## src/rtl/dual_edge_gen.sv

```systemverilog
`default_nettype none
// ============================================================================
//  Module      : dual_edge_gen
//  Description : Converts single-cycle event requests into level toggles on
//                o_dout, one toggle per accepted event, with every level held
//                for at least HOLD_CYC cycles so a downstream dual-edge
//                detector sees exactly one edge per event. Events that arrive
//                while a level is still being held are queued in a saturating
//                pending counter.
//  Revision    : 1.0 - initial release
// ----------------------------------------------------------------------------
//  Parameters
//    HOLD_CYC  minimum cycles o_dout holds a level after a toggle (1..255)
//    PEND_W    pending-counter width; max pending count is 2^PEND_W-1
//  Ports
//    clk       clock, rising-edge active
//    rst_n     asynchronous active-low reset
//    i_ev_in   event request, one event per high sample
//    o_dout    registered output level, toggles once per accepted event
//    o_pend    accepted events not yet emitted
//    o_busy    high while holding a level or events are pending
//    o_ovf     sticky overflow flag (only with DUAL_EDGE_GEN_OVF_EN)
//  Build option
//    DUAL_EDGE_GEN_OVF_EN  when defined, adds the o_ovf port and its sticky
//                          register; otherwise overflowing events are
//                          dropped silently.
// ============================================================================
module dual_edge_gen #(
    parameter int HOLD_CYC = 2,
    parameter int PEND_W   = 4
) (
    input  logic              clk,
    input  logic              rst_n,
    input  logic              i_ev_in,
    output logic              o_dout,
    output logic [PEND_W-1:0] o_pend,
`ifdef DUAL_EDGE_GEN_OVF_EN
    output logic              o_ovf,
`endif
    output logic              o_busy
);

    typedef enum logic [0:0] {
        ST_IDLE = 1'b0,
        ST_HOLD = 1'b1
    } state_t;

    localparam logic [7:0]        c_HOLD_RELOAD = 8'(HOLD_CYC - 1);
    localparam logic [PEND_W-1:0] c_PEND_MAX    = '1;

    state_t            r_state;
    logic [7:0]        r_hcnt;
    logic              r_dout;
    logic [PEND_W-1:0] r_pend;

    logic              w_work;
    logic              w_consume;
    logic              w_sat;
    logic [PEND_W-1:0] w_pend_nxt;

    assign w_work    = (r_pend != '0) | i_ev_in;
    // A toggle is allowed from IDLE, or from HOLD once the hold time expired.
    assign w_consume = w_work & ((r_state == ST_IDLE) | (r_hcnt == 8'd0));
    // Full counter, new event and nothing leaving: the event is dropped.
    assign w_sat     = (r_pend == c_PEND_MAX) & i_ev_in & ~w_consume;

    // consume without ev_in implies pend != 0, so the subtraction never
    // underflows; saturation covers the only overflow case.
    always_comb begin
        w_pend_nxt = r_pend;
        if (!w_sat) begin
            w_pend_nxt = r_pend + PEND_W'(i_ev_in) - PEND_W'(w_consume);
        end
    end

    always_ff @(posedge clk or negedge rst_n) begin
        if (!rst_n) begin
            r_state <= ST_IDLE;
            r_hcnt  <= 8'd0;
            r_dout  <= 1'b0;
            r_pend  <= '0;
        end else begin
            r_pend <= w_pend_nxt;
            case (r_state)
                ST_IDLE: begin
                    if (w_work) begin
                        r_dout  <= ~r_dout;
                        r_hcnt  <= c_HOLD_RELOAD;
                        r_state <= ST_HOLD;
                    end
                end
                ST_HOLD: begin
                    if (r_hcnt != 8'd0) begin
                        r_hcnt <= r_hcnt - 8'd1;
                    end else if (w_work) begin
                        r_dout <= ~r_dout;
                        r_hcnt <= c_HOLD_RELOAD;
                    end else begin
                        r_state <= ST_IDLE;
                    end
                end
                default: begin
                    r_state <= ST_IDLE;
                end
            endcase
        end
    end

`ifdef DUAL_EDGE_GEN_OVF_EN
    logic r_ovf;

    always_ff @(posedge clk or negedge rst_n) begin
        if (!rst_n) begin
            r_ovf <= 1'b0;
        end else if (w_sat) begin
            r_ovf <= 1'b1;
        end
    end

    assign o_ovf = r_ovf;
`endif

    assign o_dout = r_dout;
    assign o_pend = r_pend;
    // Derived purely from registers, so it clears together with reset.
    assign o_busy = (r_state == ST_HOLD) | (r_pend != '0);

endmodule
`default_nettype wire
```

## config.mk

```make
export PLATFORM = asap7
export DESIGN_NAME = dual_edge_gen
export DESIGN_NICKNAME = d
export VERILOG_FILES = /design/src/rtl/dual_edge_gen.sv
export SDC_FILE = /design/constraint.sdc
export NUM_CORES = 1
export LEC_CHECK = 0
export BUFFER_PORTS_ARGS = -buffer_cell BUFx2_ASAP7_75t_R
export CAP_MARGIN = 20
export CORE_MARGIN = 1
export CORE_UTILIZATION = 60
export CORNER = BC
export CTS_BUF_LIST = BUFx2_ASAP7_75t_R
export CTS_CLUSTER_DIAMETER = 50
export CTS_CLUSTER_SIZE = 16
export DETAILED_ROUTE_END_ITERATION = 8
export PLACE_DENSITY = 0.82
export SLEW_MARGIN = 20
export SYNTH_ARGS = -nofsm -noshare
export SYNTH_HDL_FRONTEND = slang
export SYNTH_SLANG_ARGS = --single-unit
```

## constraint.sdc

```tcl
# times in ps, capacitances in fF
create_clock -name clk -period 259 [get_ports clk]
set_input_delay 25.9 -clock clk [delete_from_list [all_inputs] [get_ports clk]]
set_output_delay 25.9 -clock clk [all_outputs]
set_load 2 [all_outputs]
```

# Word level (Yosys, flattened, before mapping)
# Cells that the tools add are included.
# W data, S select, Z words.
dict set report word_totals {
  latch_bits 0
  mem_bits_ro 0
  mem_count 0
  ff_bits 14
  ramBits 0
  output_inout_bits 6
}
dict set report op_classes {
  mux 9
  n_shift 0
  n_lt_le_gt_ge 0
  n_mul 0
  add_sub_neg 3
  reduce_logical 3
  bitwise_logic 9
  n_eq_ne 2
  div_mod_pow 0
}
# operator n
set ops {}
lappend ops {{$mux W8} 2}
lappend ops {{$pmux W8 S2} 1}
lappend ops {{$logic_not A8 Y1} 1}
lappend ops {{$reduce_bool A8 Y1} 1}
lappend ops {{$sub A8 B1 Y8 const B} 1}
lappend ops {{$add A4 B1 Y4} 1}
lappend ops {{$eq A4 B4 Y1 const B} 1}
lappend ops {{$mux W1} 4}
lappend ops {{$pmux W1 S2} 2}
lappend ops {{$reduce_bool A4 Y1} 1}
lappend ops {{$sub A4 B1 Y4} 1}
lappend ops {{$and A1 B1 Y1} 3}
lappend ops {{$not A1 Y1} 3}
lappend ops {{$or A1 B1 Y1} 3}
lappend ops {{$ne A2 B2 Y1 const B} 1}

# Depth between registers and ports, before layout
# Gate-level depths: netlist of run 1.
dict set report logic_depth {
  depth_word 5
  mapped_depth 9
  mapped_depth_nobuf 8
}

# Worst setup path after synthesis of run 1
# No wires, ideal clock.
dict set report synth_timing {
  kind {register to register}
  startpoint {register r_hcnt[0]}
  endpoint {register r_pend[2] (netlist: o_pend[2])}
  required_time_ps 243.9
  arrival_time_ps 217.6
  path_stages_with_launch 9
  slack_ps 26.3
  path_cell_list {DFFASRHQNx1 AND4x2 AO21x1 BUFx6f AND3x2 FAx1 XNOR2x2 XNOR2x2 NAND2x1}
}
dict set report synth_via {
  elab_chain_cells 5
  word_cells_on_any_way 6
  classes_between {add/sub: 1; bitwise: 4; reduce/logical: 1}
}
# item line_no
set synth_lines {}
lappend synth_lines {{start, declared} 52} ;# logic [7:0] r_hcnt;
lappend synth_lines {{start signal, assigned} 88} ;# r_hcnt <= c_HOLD_RELOAD;
lappend synth_lines {{start signal, assigned} 94} ;# r_hcnt <= r_hcnt - 8'd1;
lappend synth_lines {{start signal, assigned} 97} ;# r_hcnt <= c_HOLD_RELOAD;
lappend synth_lines {{$logic_not A8 Y1 *} 63} ;# assign w_consume = w_work & ((r_state == ST_IDLE) | (r_hcnt == 8'd0));
lappend synth_lines {{$or A1 B1 Y1 *} 63}
lappend synth_lines {{$and A1 B1 Y1 *} 63}
lappend synth_lines {{branches (longest 2 deep; another with $sub A4 B1 Y4)} --}
lappend synth_lines {{end signal, assigned} 83} ;# r_pend <= w_pend_nxt;
lappend synth_lines {{end, declared} 54} ;# logic [PEND_W-1:0] r_pend;
# Mark *: on every way between the ends.
# A chain may end at the register's enable or synchronous reset.

# Worst setup path in the final report of run 1
dict set report layout_timing {
  startpoint {register r_hcnt[6]}
  endpoint {register r_pend[2] (netlist: o_pend[2])}
}
# The elaborated chain is that of the path after synthesis.

==> out/results.tsv, run 1 <==
metric	value	unit
syn_area_per_cell	0.144	sq um
io_buffers	8	
cts_max_path_buffers	2	
critPathKind	flip-flop to flip-flop	
drtAntennaViolNets	0	
dp_hpwl	173	um
tightest_slew	62.4	ps
vias	918	
worst_hold_path_type	input port to async pin	
ys_seq_elements	14	
num_antenna_cells	0	
maxCapViolCount	0	
initial_core_util	66.0	%
cts-htree-levels	1	
fillers	99	
cts_tree	built	
cp-end-kind	flip-flop	
fin_crit	232	ps
fin_hold_ws	7.99	ps
clkPwrFrac	10.7	%
drt_pass1_iterations	3	
routedWlPerCell	1.44	um
wl	218	um
cp.required	278	ps
cp.arrival	251	ps
final_layout_size_suffix_gt1_share	37.8	%
gp_congestion	0.480	
grt_pass1_wl	367	um
vdd_ir_drop_max	0.0115	V
worst_clock_skew	2.08	ps
r2r_cells	8	
final_nets	124	
outcome	finished, final reports clean	
syn_area	13.1	sq um
fp.dieH	6.67	um
design.core.area	19.8	sq um
slew_headroom	80.5	%
tns	0	ps
internal_power	256	uW
ys_types	29	
cts_made_buffers	3	
combPwrFrac	53.5	%
finalHoldViolCount	0	
drc	0	
start_kind	flip-flop	
finalCritPeriodShare	89.6	%
final-max-slew-violation-count	0	
syn_inst	91	
num_rows	16	
ios	9	
grt_pass1_vias	842	
p_sw	163	uW
grt_max_degree	15	
switching_share	38.8	%
cts_sinks	14	
fmax	4.31	GHz
grt.overflow.total	0	
grt_util_all_layers	6.66	%
viasPerCell	6.08	
fp.dieW	6.67	um
crit_path_max_fanout	5	
rsz0062_at_grt	no	
cts_root_buf	BUFx2	
seq_area_frac_synth	40.6	%
powerDensity	27000	nW/um^2
area_growth_syn_to_layout	18.4	%
drt_first_iter_violations	14	
p_seq_share	35.8	%
p_leak	0.00785	uW
synth_warnings	1	
die_area	44.5	sq um
clkTransAtPathRegs	20	ps
final-setup-viol-count	0	
clk_latency	32	ps
## logic make-up after synthesis
kind of cell               count (synthesis)  share of synthesized area, %
DFF                                       14                          40.6
AOI/OAI and AO/OA                         22                          20.7
xor gates and xnor gates                   4                          4.91
other                                      1                         0.334
and+or+nand+nor                           31                          22.9
adders and majority gates                  1                          1.56
buffers and inverters                     18                          9.03
## worst max-delay path, stage by stage, from the launching register on
cell and delay (ps):
DFFASRHQNx1 55, AND4x2 37, AOI21x1 13, OR3x1 23
OA21x2 14, FAx1 17, XNOR2x2 26, XNOR2x2 25
NAND2x1 7
## cell type report
type                       instances  area, sq um  share of cell area (%)
multi-input combinational         58         6.55                    42.3
clock inverter                     1       0.0583                   0.377
tie                               14        0.612                    3.95
sequential                        14         5.31                    34.3
inverter                          14        0.627                    4.05
tap                               32        0.933                    6.03
timing repair buffer              15         1.18                    7.63
clock buffer                       3        0.219                    1.41
## path summary, 6_finish.rpt
check                           from   endpoint  slack (ps)
setup / recovery           r_hcnt[6]  o_pend[2]          27
hold / removal                 rst_n  r_hcnt[2]           8
setup reg to reg           r_hcnt[6]  o_pend[2]          27
hold reg to reg            r_hcnt[7]  r_hcnt[7]          45
max in group asynchronous      rst_n  o_pend[0]         240
min in group clk             i_ev_in  r_hcnt[7]          29
## routing by layer
metal / vias to the layer above / GRT usage, % / wire length [um] / part of all wire (%)
M3: 46 / 13.6 / 110 / 50
M4: 11 / 2.52 / 19 / 8.7
M1: 352 / - / - / -
M2: 509 / 14.7 / 83 / 38
M6: 0 / 0 / 0 / 0
M5: 0 / 1.79 / 5 / 2.3
M7: - / 0 / 0 / 0
## synth_stat cells
master,instances,area share [%]
NOR2x1,2,1.3
AND3x2,1,0.78
OA21x2,5,3.9
OR2x2,4,2.7
AND5x1,3,2.7
OR4x2,1,0.89
BUFx6f,3,3.3
XNOR2x2,4,4.9
NAND2x1,8,5.4
BUFx4f,1,0.89
INVx1,13,4.3
INVx2,1,0.45
TIEHIx1,1,0.33
AO211x2,1,1.8
AO33x2,1,1.1
AND3x1,2,1.3
OR4x1,2,1.6
AOI211x1,2,2.7
OR3x1,1,0.67
OA31x2,1,1.7
DFFASRHQNx1,14,41
AND2x2,3,2.0
AOI21x1,2,1.8
OA211x2,1,0.89
OAI21x1,4,3.6
FAx1,1,1.6
OR5x1,1,0.89
AND4x2,3,2.7
AO21x1,5,3.3
## power by group through the flow
stage	registers (uW)	clock network (uW)	logic, uW
after detailed placement	152	0	223
after global routing	152	48.2	232
after CTS	150	45.1	224
final	150	44.6	224
after global placement	152	0	220
after floorplan	160	0	180
## timing repair
item / 4_1_cts / 5_1_grt
setup buffers: 0 / 0
endpoints found under the hold margin: 14 / 0
hold buffers: 1 / 0
gates resized for setup: 0 / 0
## cell usage in the layout, fill, tap and decap left out, types with 4 or more instances in the layout
cell / count
XNOR2x2: 4
TIEHIx1: 14
OR2x2: 4
OA21x2: 5
BUFx2: 12
INVx1: 13
OAI21x1: 4
AO21x1: 5
BUFx3: 6
NAND2x1: 8
DFFASRHQNx1: 14
## stage by stage
step                utilization [%]  area, sq um  instances  total power (uW)  setup slack (ps)
floorplan                         -         13.6        104               339              26.3
global placement               76.3         15.1        146               372              34.1
detailed placement             76.3         15.1        146               375              30.7
CTS                            78.1         15.5        151               419              28.1
global route                   78.1         15.5        151               432              21.5
finish                         78.1         15.5        151               419              26.9
## flip-flops by register name, indices dropped and copies added (netlist names)
register / cells
r_hcnt: 8
o_pend: 4
r_state: 1
o_dout: 1
No activity file was read; power rests on OpenSTA's default activity.
==> run 2, diff against run 1 <==
clock period = 246 ps   (was 259 ps; I/O delays follow)
==> run 2 against run 1 <==
Against the previous run:
- first-iteration DRC count down 64%
- global-route usage up 0.51 points
- core utilization up 1.0 points
- sequential share of layout area down 0.45 points
- sequential power about the same
- highest routed layer unchanged
- critical endpoint unchanged
- combinational power up 11%
- clock power down 2%
==> out/results.tsv, run 2 (synthesis gave the netlist of run 1 again) <==
metric	value	unit	change
grt_pass1_wl	387	um	+5.4%
rsz0062_at_grt	no		
final_nets	127		+2.4%
clk_latency	31	ps	about the same
maxCapViolCount	0		unchanged
layout_setup_ws	14.9	ps	-12.0 ps
cts_sinks	14		unchanged
cts_max_path_buffers	2		unchanged
grt_util_all_layers	7.18	%	+0.51 points
vias	971		+5.8%
num_antenna_cells	0		unchanged
io_buffers	8		unchanged
cts_root_buf	BUFx2		
fp.dieH	6.67	um	unchanged
dp_hpwl	175	um	+1.3%
cts_resized	0		unchanged
design.core.area	19.8	sq um	unchanged
fin_crit	231	ps	-1.02 ps
vdd_ir_drop_max	0.0122	V	+6.3%
final-setup-viol-count	0		unchanged
powerDensity	28400	nW/um^2	+5.0%
cp-end-kind	flip-flop		
num_rows	16		unchanged
die_area	44.5	sq um	unchanged
cts_tree	built		
p_leak	0.00815	uW	+3.8%
grt.overflow.total	0		unchanged
worst_clock_skew	1.93	ps	-0.144 ps
grt_pass1_vias	899		+6.8%
wl	220	um	+0.92%
area_growth_syn_to_layout	20.0	%	
ios	9		unchanged
fp.dieW	6.67	um	unchanged
grt_max_degree	15		unchanged
p_total	445	uW	+6.4%
finalCritPeriodShare	93.9	%	+4.3 points
top_register	r_hcnt		
start_kind	flip-flop		
fmax	4.33	GHz	+0.44%
routedWlPerCell	1.44	um	-0.40%
drtAntennaViolNets	0		unchanged
viasPerCell	6.35		+4.4%
clkTransAtPathRegs	18	ps	about the same
tns	0	ps	unchanged
dp_slack	20.0	ps	-10.8 ps
cts-htree-levels	1		unchanged
cp.arrival	249	ps	about the same
crit_path_max_fanout	7		+2
critPathKind	flip-flop to flip-flop		
cts_made_buffers	3		unchanged
drc	0		unchanged
slew_headroom	86.3	%	+5.8 points
mostFrequentLayoutCells	14 x DFFASRHQNx1, 14 x TIEHIx1, 13 x INVx1		
initial_core_util	66.0	%	unchanged
final_layout_size_suffix_gt1_share	38.8	%	+1.0 points
drt_pass1_iterations	4		+1
drt_first_iter_violations	5		-9
cp.required	264	ps	-13 ps
outcome	finished, final reports clean		
tightest_slew	43.8	ps	-18.6 ps
largest_reg_flops	8		unchanged
gp_congestion	0.488		+1.8%
worst_hold_path_type	input port to async pin		
finalHoldViolCount	0		unchanged
final-max-slew-violation-count	0		unchanged
## run 2: worst paths after layout
path | endpoint | slack, ps | startpoint | depth (start not counted)
setup / recovery | o_pend[2] | 15 | r_hcnt[4] | 8
hold / removal | o_dout | 6 | rst_n | 2
setup reg to reg | o_pend[2] | 15 | r_hcnt[4] | 8
hold reg to reg | o_pend[3] | 47 | o_pend[3] | 1
max in group asynchronous | o_pend[0] | 229 | rst_n | 2
min in group clk | r_hcnt[7] | 24 | i_ev_in | 3
## run 2: what timing repair did
| action | CTS | global route |
|---|---|---|
| endpoints found under the setup margin | 0 | 0 |
| setup buffers | 0 | 0 |
| hold buffers | 1 | 0 |
| endpoints found under the hold margin | 14 | 0 |
## run 2: worst max-delay path: stages (launching register included)
cell and delay (ps):
DFFASRHQNx1 47, AND4x2 38, AOI21x1 17, OR3x1 23, OA21x2 14, FAx1 17
XNOR2x2 26, XNOR2x2 25, NAND2x1 7
## run 2: through the flow
stage,util [%],area (sq um),cells,hold WS [ps]
detailed placement,77.6,15.4,149,29.1
finish,79.1,15.7,153,6.20
global route,79.1,15.7,153,7.56
floorplan,-,13.6,104,7.70
CTS,79.1,15.7,153,7.25
global placement,77.6,15.4,149,29.1
## run 2: cell type report
| type | count | area [sq um] |
|---|---|---|
| Fill cell | 103 | 4.14 |
| Clock buffer | 3 | 0.219 |
| Multi-Input combinational cell | 58 | 6.55 |
| Timing Repair Buffer | 18 | 1.44 |
| Tap cell | 32 | 0.933 |
| Inverter | 14 | 0.627 |
| Sequential cell | 14 | 5.31 |
| Tie cell | 14 | 0.612 |
## run 2: routing by layer
layer	GRT usage (%)	vias up	routed length [um]
M5	3.58	0	10
M3	14.0	67	106
M1	-	356	-
M4	1.46	11	24
M7	0	-	0
M6	0	0	0
M2	16.4	537	79
## run 2: power breakdown
group / switching (uW) / internal (uW)
Combinational: 122 / 127
Clock: 27.3 / 16.6
Sequential: 21.9 / 131
==> run 3, diff against run 2 <==
GPL_TIMING_DRIVEN = 0   (was default)
==> run 3 against run 2 <==
Against the previous run:
- clock-buffer cell count unchanged
- wire length up 2.3%
- register-to-register slack got worse by 6 ps
- non-clock buffer count unchanged
- largest cell class unchanged
- largest power group unchanged
==> out/results.tsv, run 3 (synthesis gave the netlist of run 1 again) <==
metric	value	unit	change
outcome	finished, final reports clean		
critPathKind	flip-flop to flip-flop		
maxCapViolCount	0		unchanged
fp.dieH	6.67	um	unchanged
cts-htree-levels	1		unchanged
die_area	44.5	sq um	unchanged
fin_crit	237	ps	+6.26 ps
wl	225	um	+2.3%
final-max-slew-violation-count	0		unchanged
cts_tree	built		
switching_share	38.3	%	-0.22 points
drt_pass1_iterations	2		-2
routedWlPerCell	1.46	um	+1.6%
regArea	5.31	sq um	unchanged
drc	0		unchanged
grt.overflow.total	0		unchanged
crit_path_max_fanout	8		+1
path_delay_family	simple AND/OR/NAND/NOR gates		
num_antenna_cells	0		unchanged
viasPerCell	6.14		-3.2%
finalCritPeriodShare	96.5	%	+2.5 points
fillers	98		-4.9%
worst_hold_path_type	input port to async pin		
cts_resized	0		unchanged
io_buffers	8		unchanged
largest_reg_flops	8		unchanged
grt_util_all_layers	6.65	%	-0.53 points
cp_slowest_stage_delay	48	ps	about the same
grt_pass1_vias	820		-8.8%
p_leak	0.00844	uW	+3.6%
cp-end-kind	flip-flop		
reg2reg_slack	9	ps	-6 ps
p_seq_share	36.9	%	+2.6 points
internal_power	281	uW	+2.6%
cts_max_path_buffers	2		unchanged
top_register	r_hcnt		
clk_latency	32	ps	about the same
p_sw	174	uW	+1.7%
cts_sinks	14		unchanged
initial_core_util	66.0	%	unchanged
cts_root_buf	BUFx2		
drt_first_iter_violations	42		+37
dp_hpwl	159	um	-9.2%
r2r_cells	9		+1
area_growth_syn_to_layout	22.0	%	
grt_pass1_wl	361	um	-6.7%
cts_made_buffers	3		unchanged
vias	946		-2.6%
worstPathCellList	AND4x2, BUFx6f, AO21x1, BUFx6f, AND3x2, FAx1, XNOR2x2, XNOR2x2, NAND2x1		
r2r_end	o_pend[2]		
rsz0062_at_grt	no		
combPwrFrac	52.9	%	-3.0 points
worst-path-buf-inv	2		+2
crit_slowest_cell	DFFASRHQNx1		
start_kind	flip-flop		
cp.arrival	256	ps	+7 ps
p_total	456	uW	+2.3%
clkTransAtPathRegs	19	ps	about the same
fmax	4.21	GHz	-2.6%
tns	0	ps	unchanged
num_rows	16		unchanged
mostFrequentLayoutCells	14 x DFFASRHQNx1, 14 x TIEHIx1, 13 x INVx1		
fp.dieW	6.67	um	unchanged
worst_clock_skew	2.40	ps	+0.469 ps
drtAntennaViolNets	0		unchanged
vdd_ir_drop_max	0.0115	V	-5.5%
r2r_start	r_hcnt[2]		
tightest_slew	46.4	ps	+2.60 ps
slew_headroom	85.5	%	-0.81 points
cp.required	265	ps	about the same
multi_input_area	6.55	sq um	unchanged
final-setup-viol-count	0		unchanged
finalHoldViolCount	0		unchanged
gp_congestion	0.494		+1.1%
powerDensity	28600	nW/um^2	+0.58%
ios	9		unchanged
final_nets	127		unchanged
design.core.area	19.8	sq um	unchanged
clkPwrFrac	10.2	%	+0.3 points
final_layout_size_suffix_gt1_share	39.3	%	+0.50 points
grt_max_degree	15		unchanged
[run 3: cell count changes in the layout (fill, tap and decap cells not counted), sizes merged]
cell,before,now
INV,14,15
[run 3: worst max-delay path by stage]
stage               from        end  slack, ps  cells after the start
6_report       r_hcnt[2]  o_pend[2]          9                      9
5_1_grt        r_hcnt[3]  o_pend[2]          3                      9
4_1_cts        r_hcnt[0]  o_pend[2]          2                      8
3_5_place_dp   r_hcnt[0]  o_pend[2]          6                      8
3_3_place_gp   r_hcnt[0]  o_pend[2]          6                      8
2_1_floorplan  r_hcnt[0]  o_pend[2]         13                      8
[run 3: timing repair]
action | CTS | global route
hold buffers | 1 | 0
hold endpoints to repair | 14 | 0
setup endpoints to repair | 0 | 1
setup buffers | 0 | 5
[run 3: cell type report]
type	instances	share of cell area (%)
well taps	32	5.85
repair buffers	14	6.86
clock inverters	1	0.366
multi-input cells	58	41.0
inverters	14	3.93
flip-flops and latches	14	33.3
plain buffers	4	3.47
tie cells	14	3.84
clock buffers	3	1.37
[run 3: metrics by stage]
stage                     area [sq um]  instances  setup WS [ps]  utilization, %  hold slack [ps]
after floorplan                   13.6        104           13.3               -             7.70
after global placement            15.2        144           5.61            76.5             29.1
after detailed placement          15.2        144           5.85            76.5             29.0
after CTS                         15.5        149           1.77            78.2             6.46
after global routing              16.0        154           3.13            80.4             6.05
final                             16.0        154           8.68            80.4             5.72
[run 3: per-layer routing]
metal	vias up	part of all wire [%]	global-route usage [%]	wire, um
M1	357	-	-	-
M6	0	0	0	0
M2	502	35	15.5	78
M3	76	52	12.9	118
M4	11	9.3	1.75	21
M5	0	2.7	2.49	6
M7	-	0	0	0
[run 3: power groups by stage]
stage,clock network [uW],logic [uW],registers [uW]
after floorplan,0,189,168
after global placement,0,215,173
after detailed placement,0,217,174
after CTS,47.1,219,171
after global routing,50.2,252,170
final,46.4,241,168
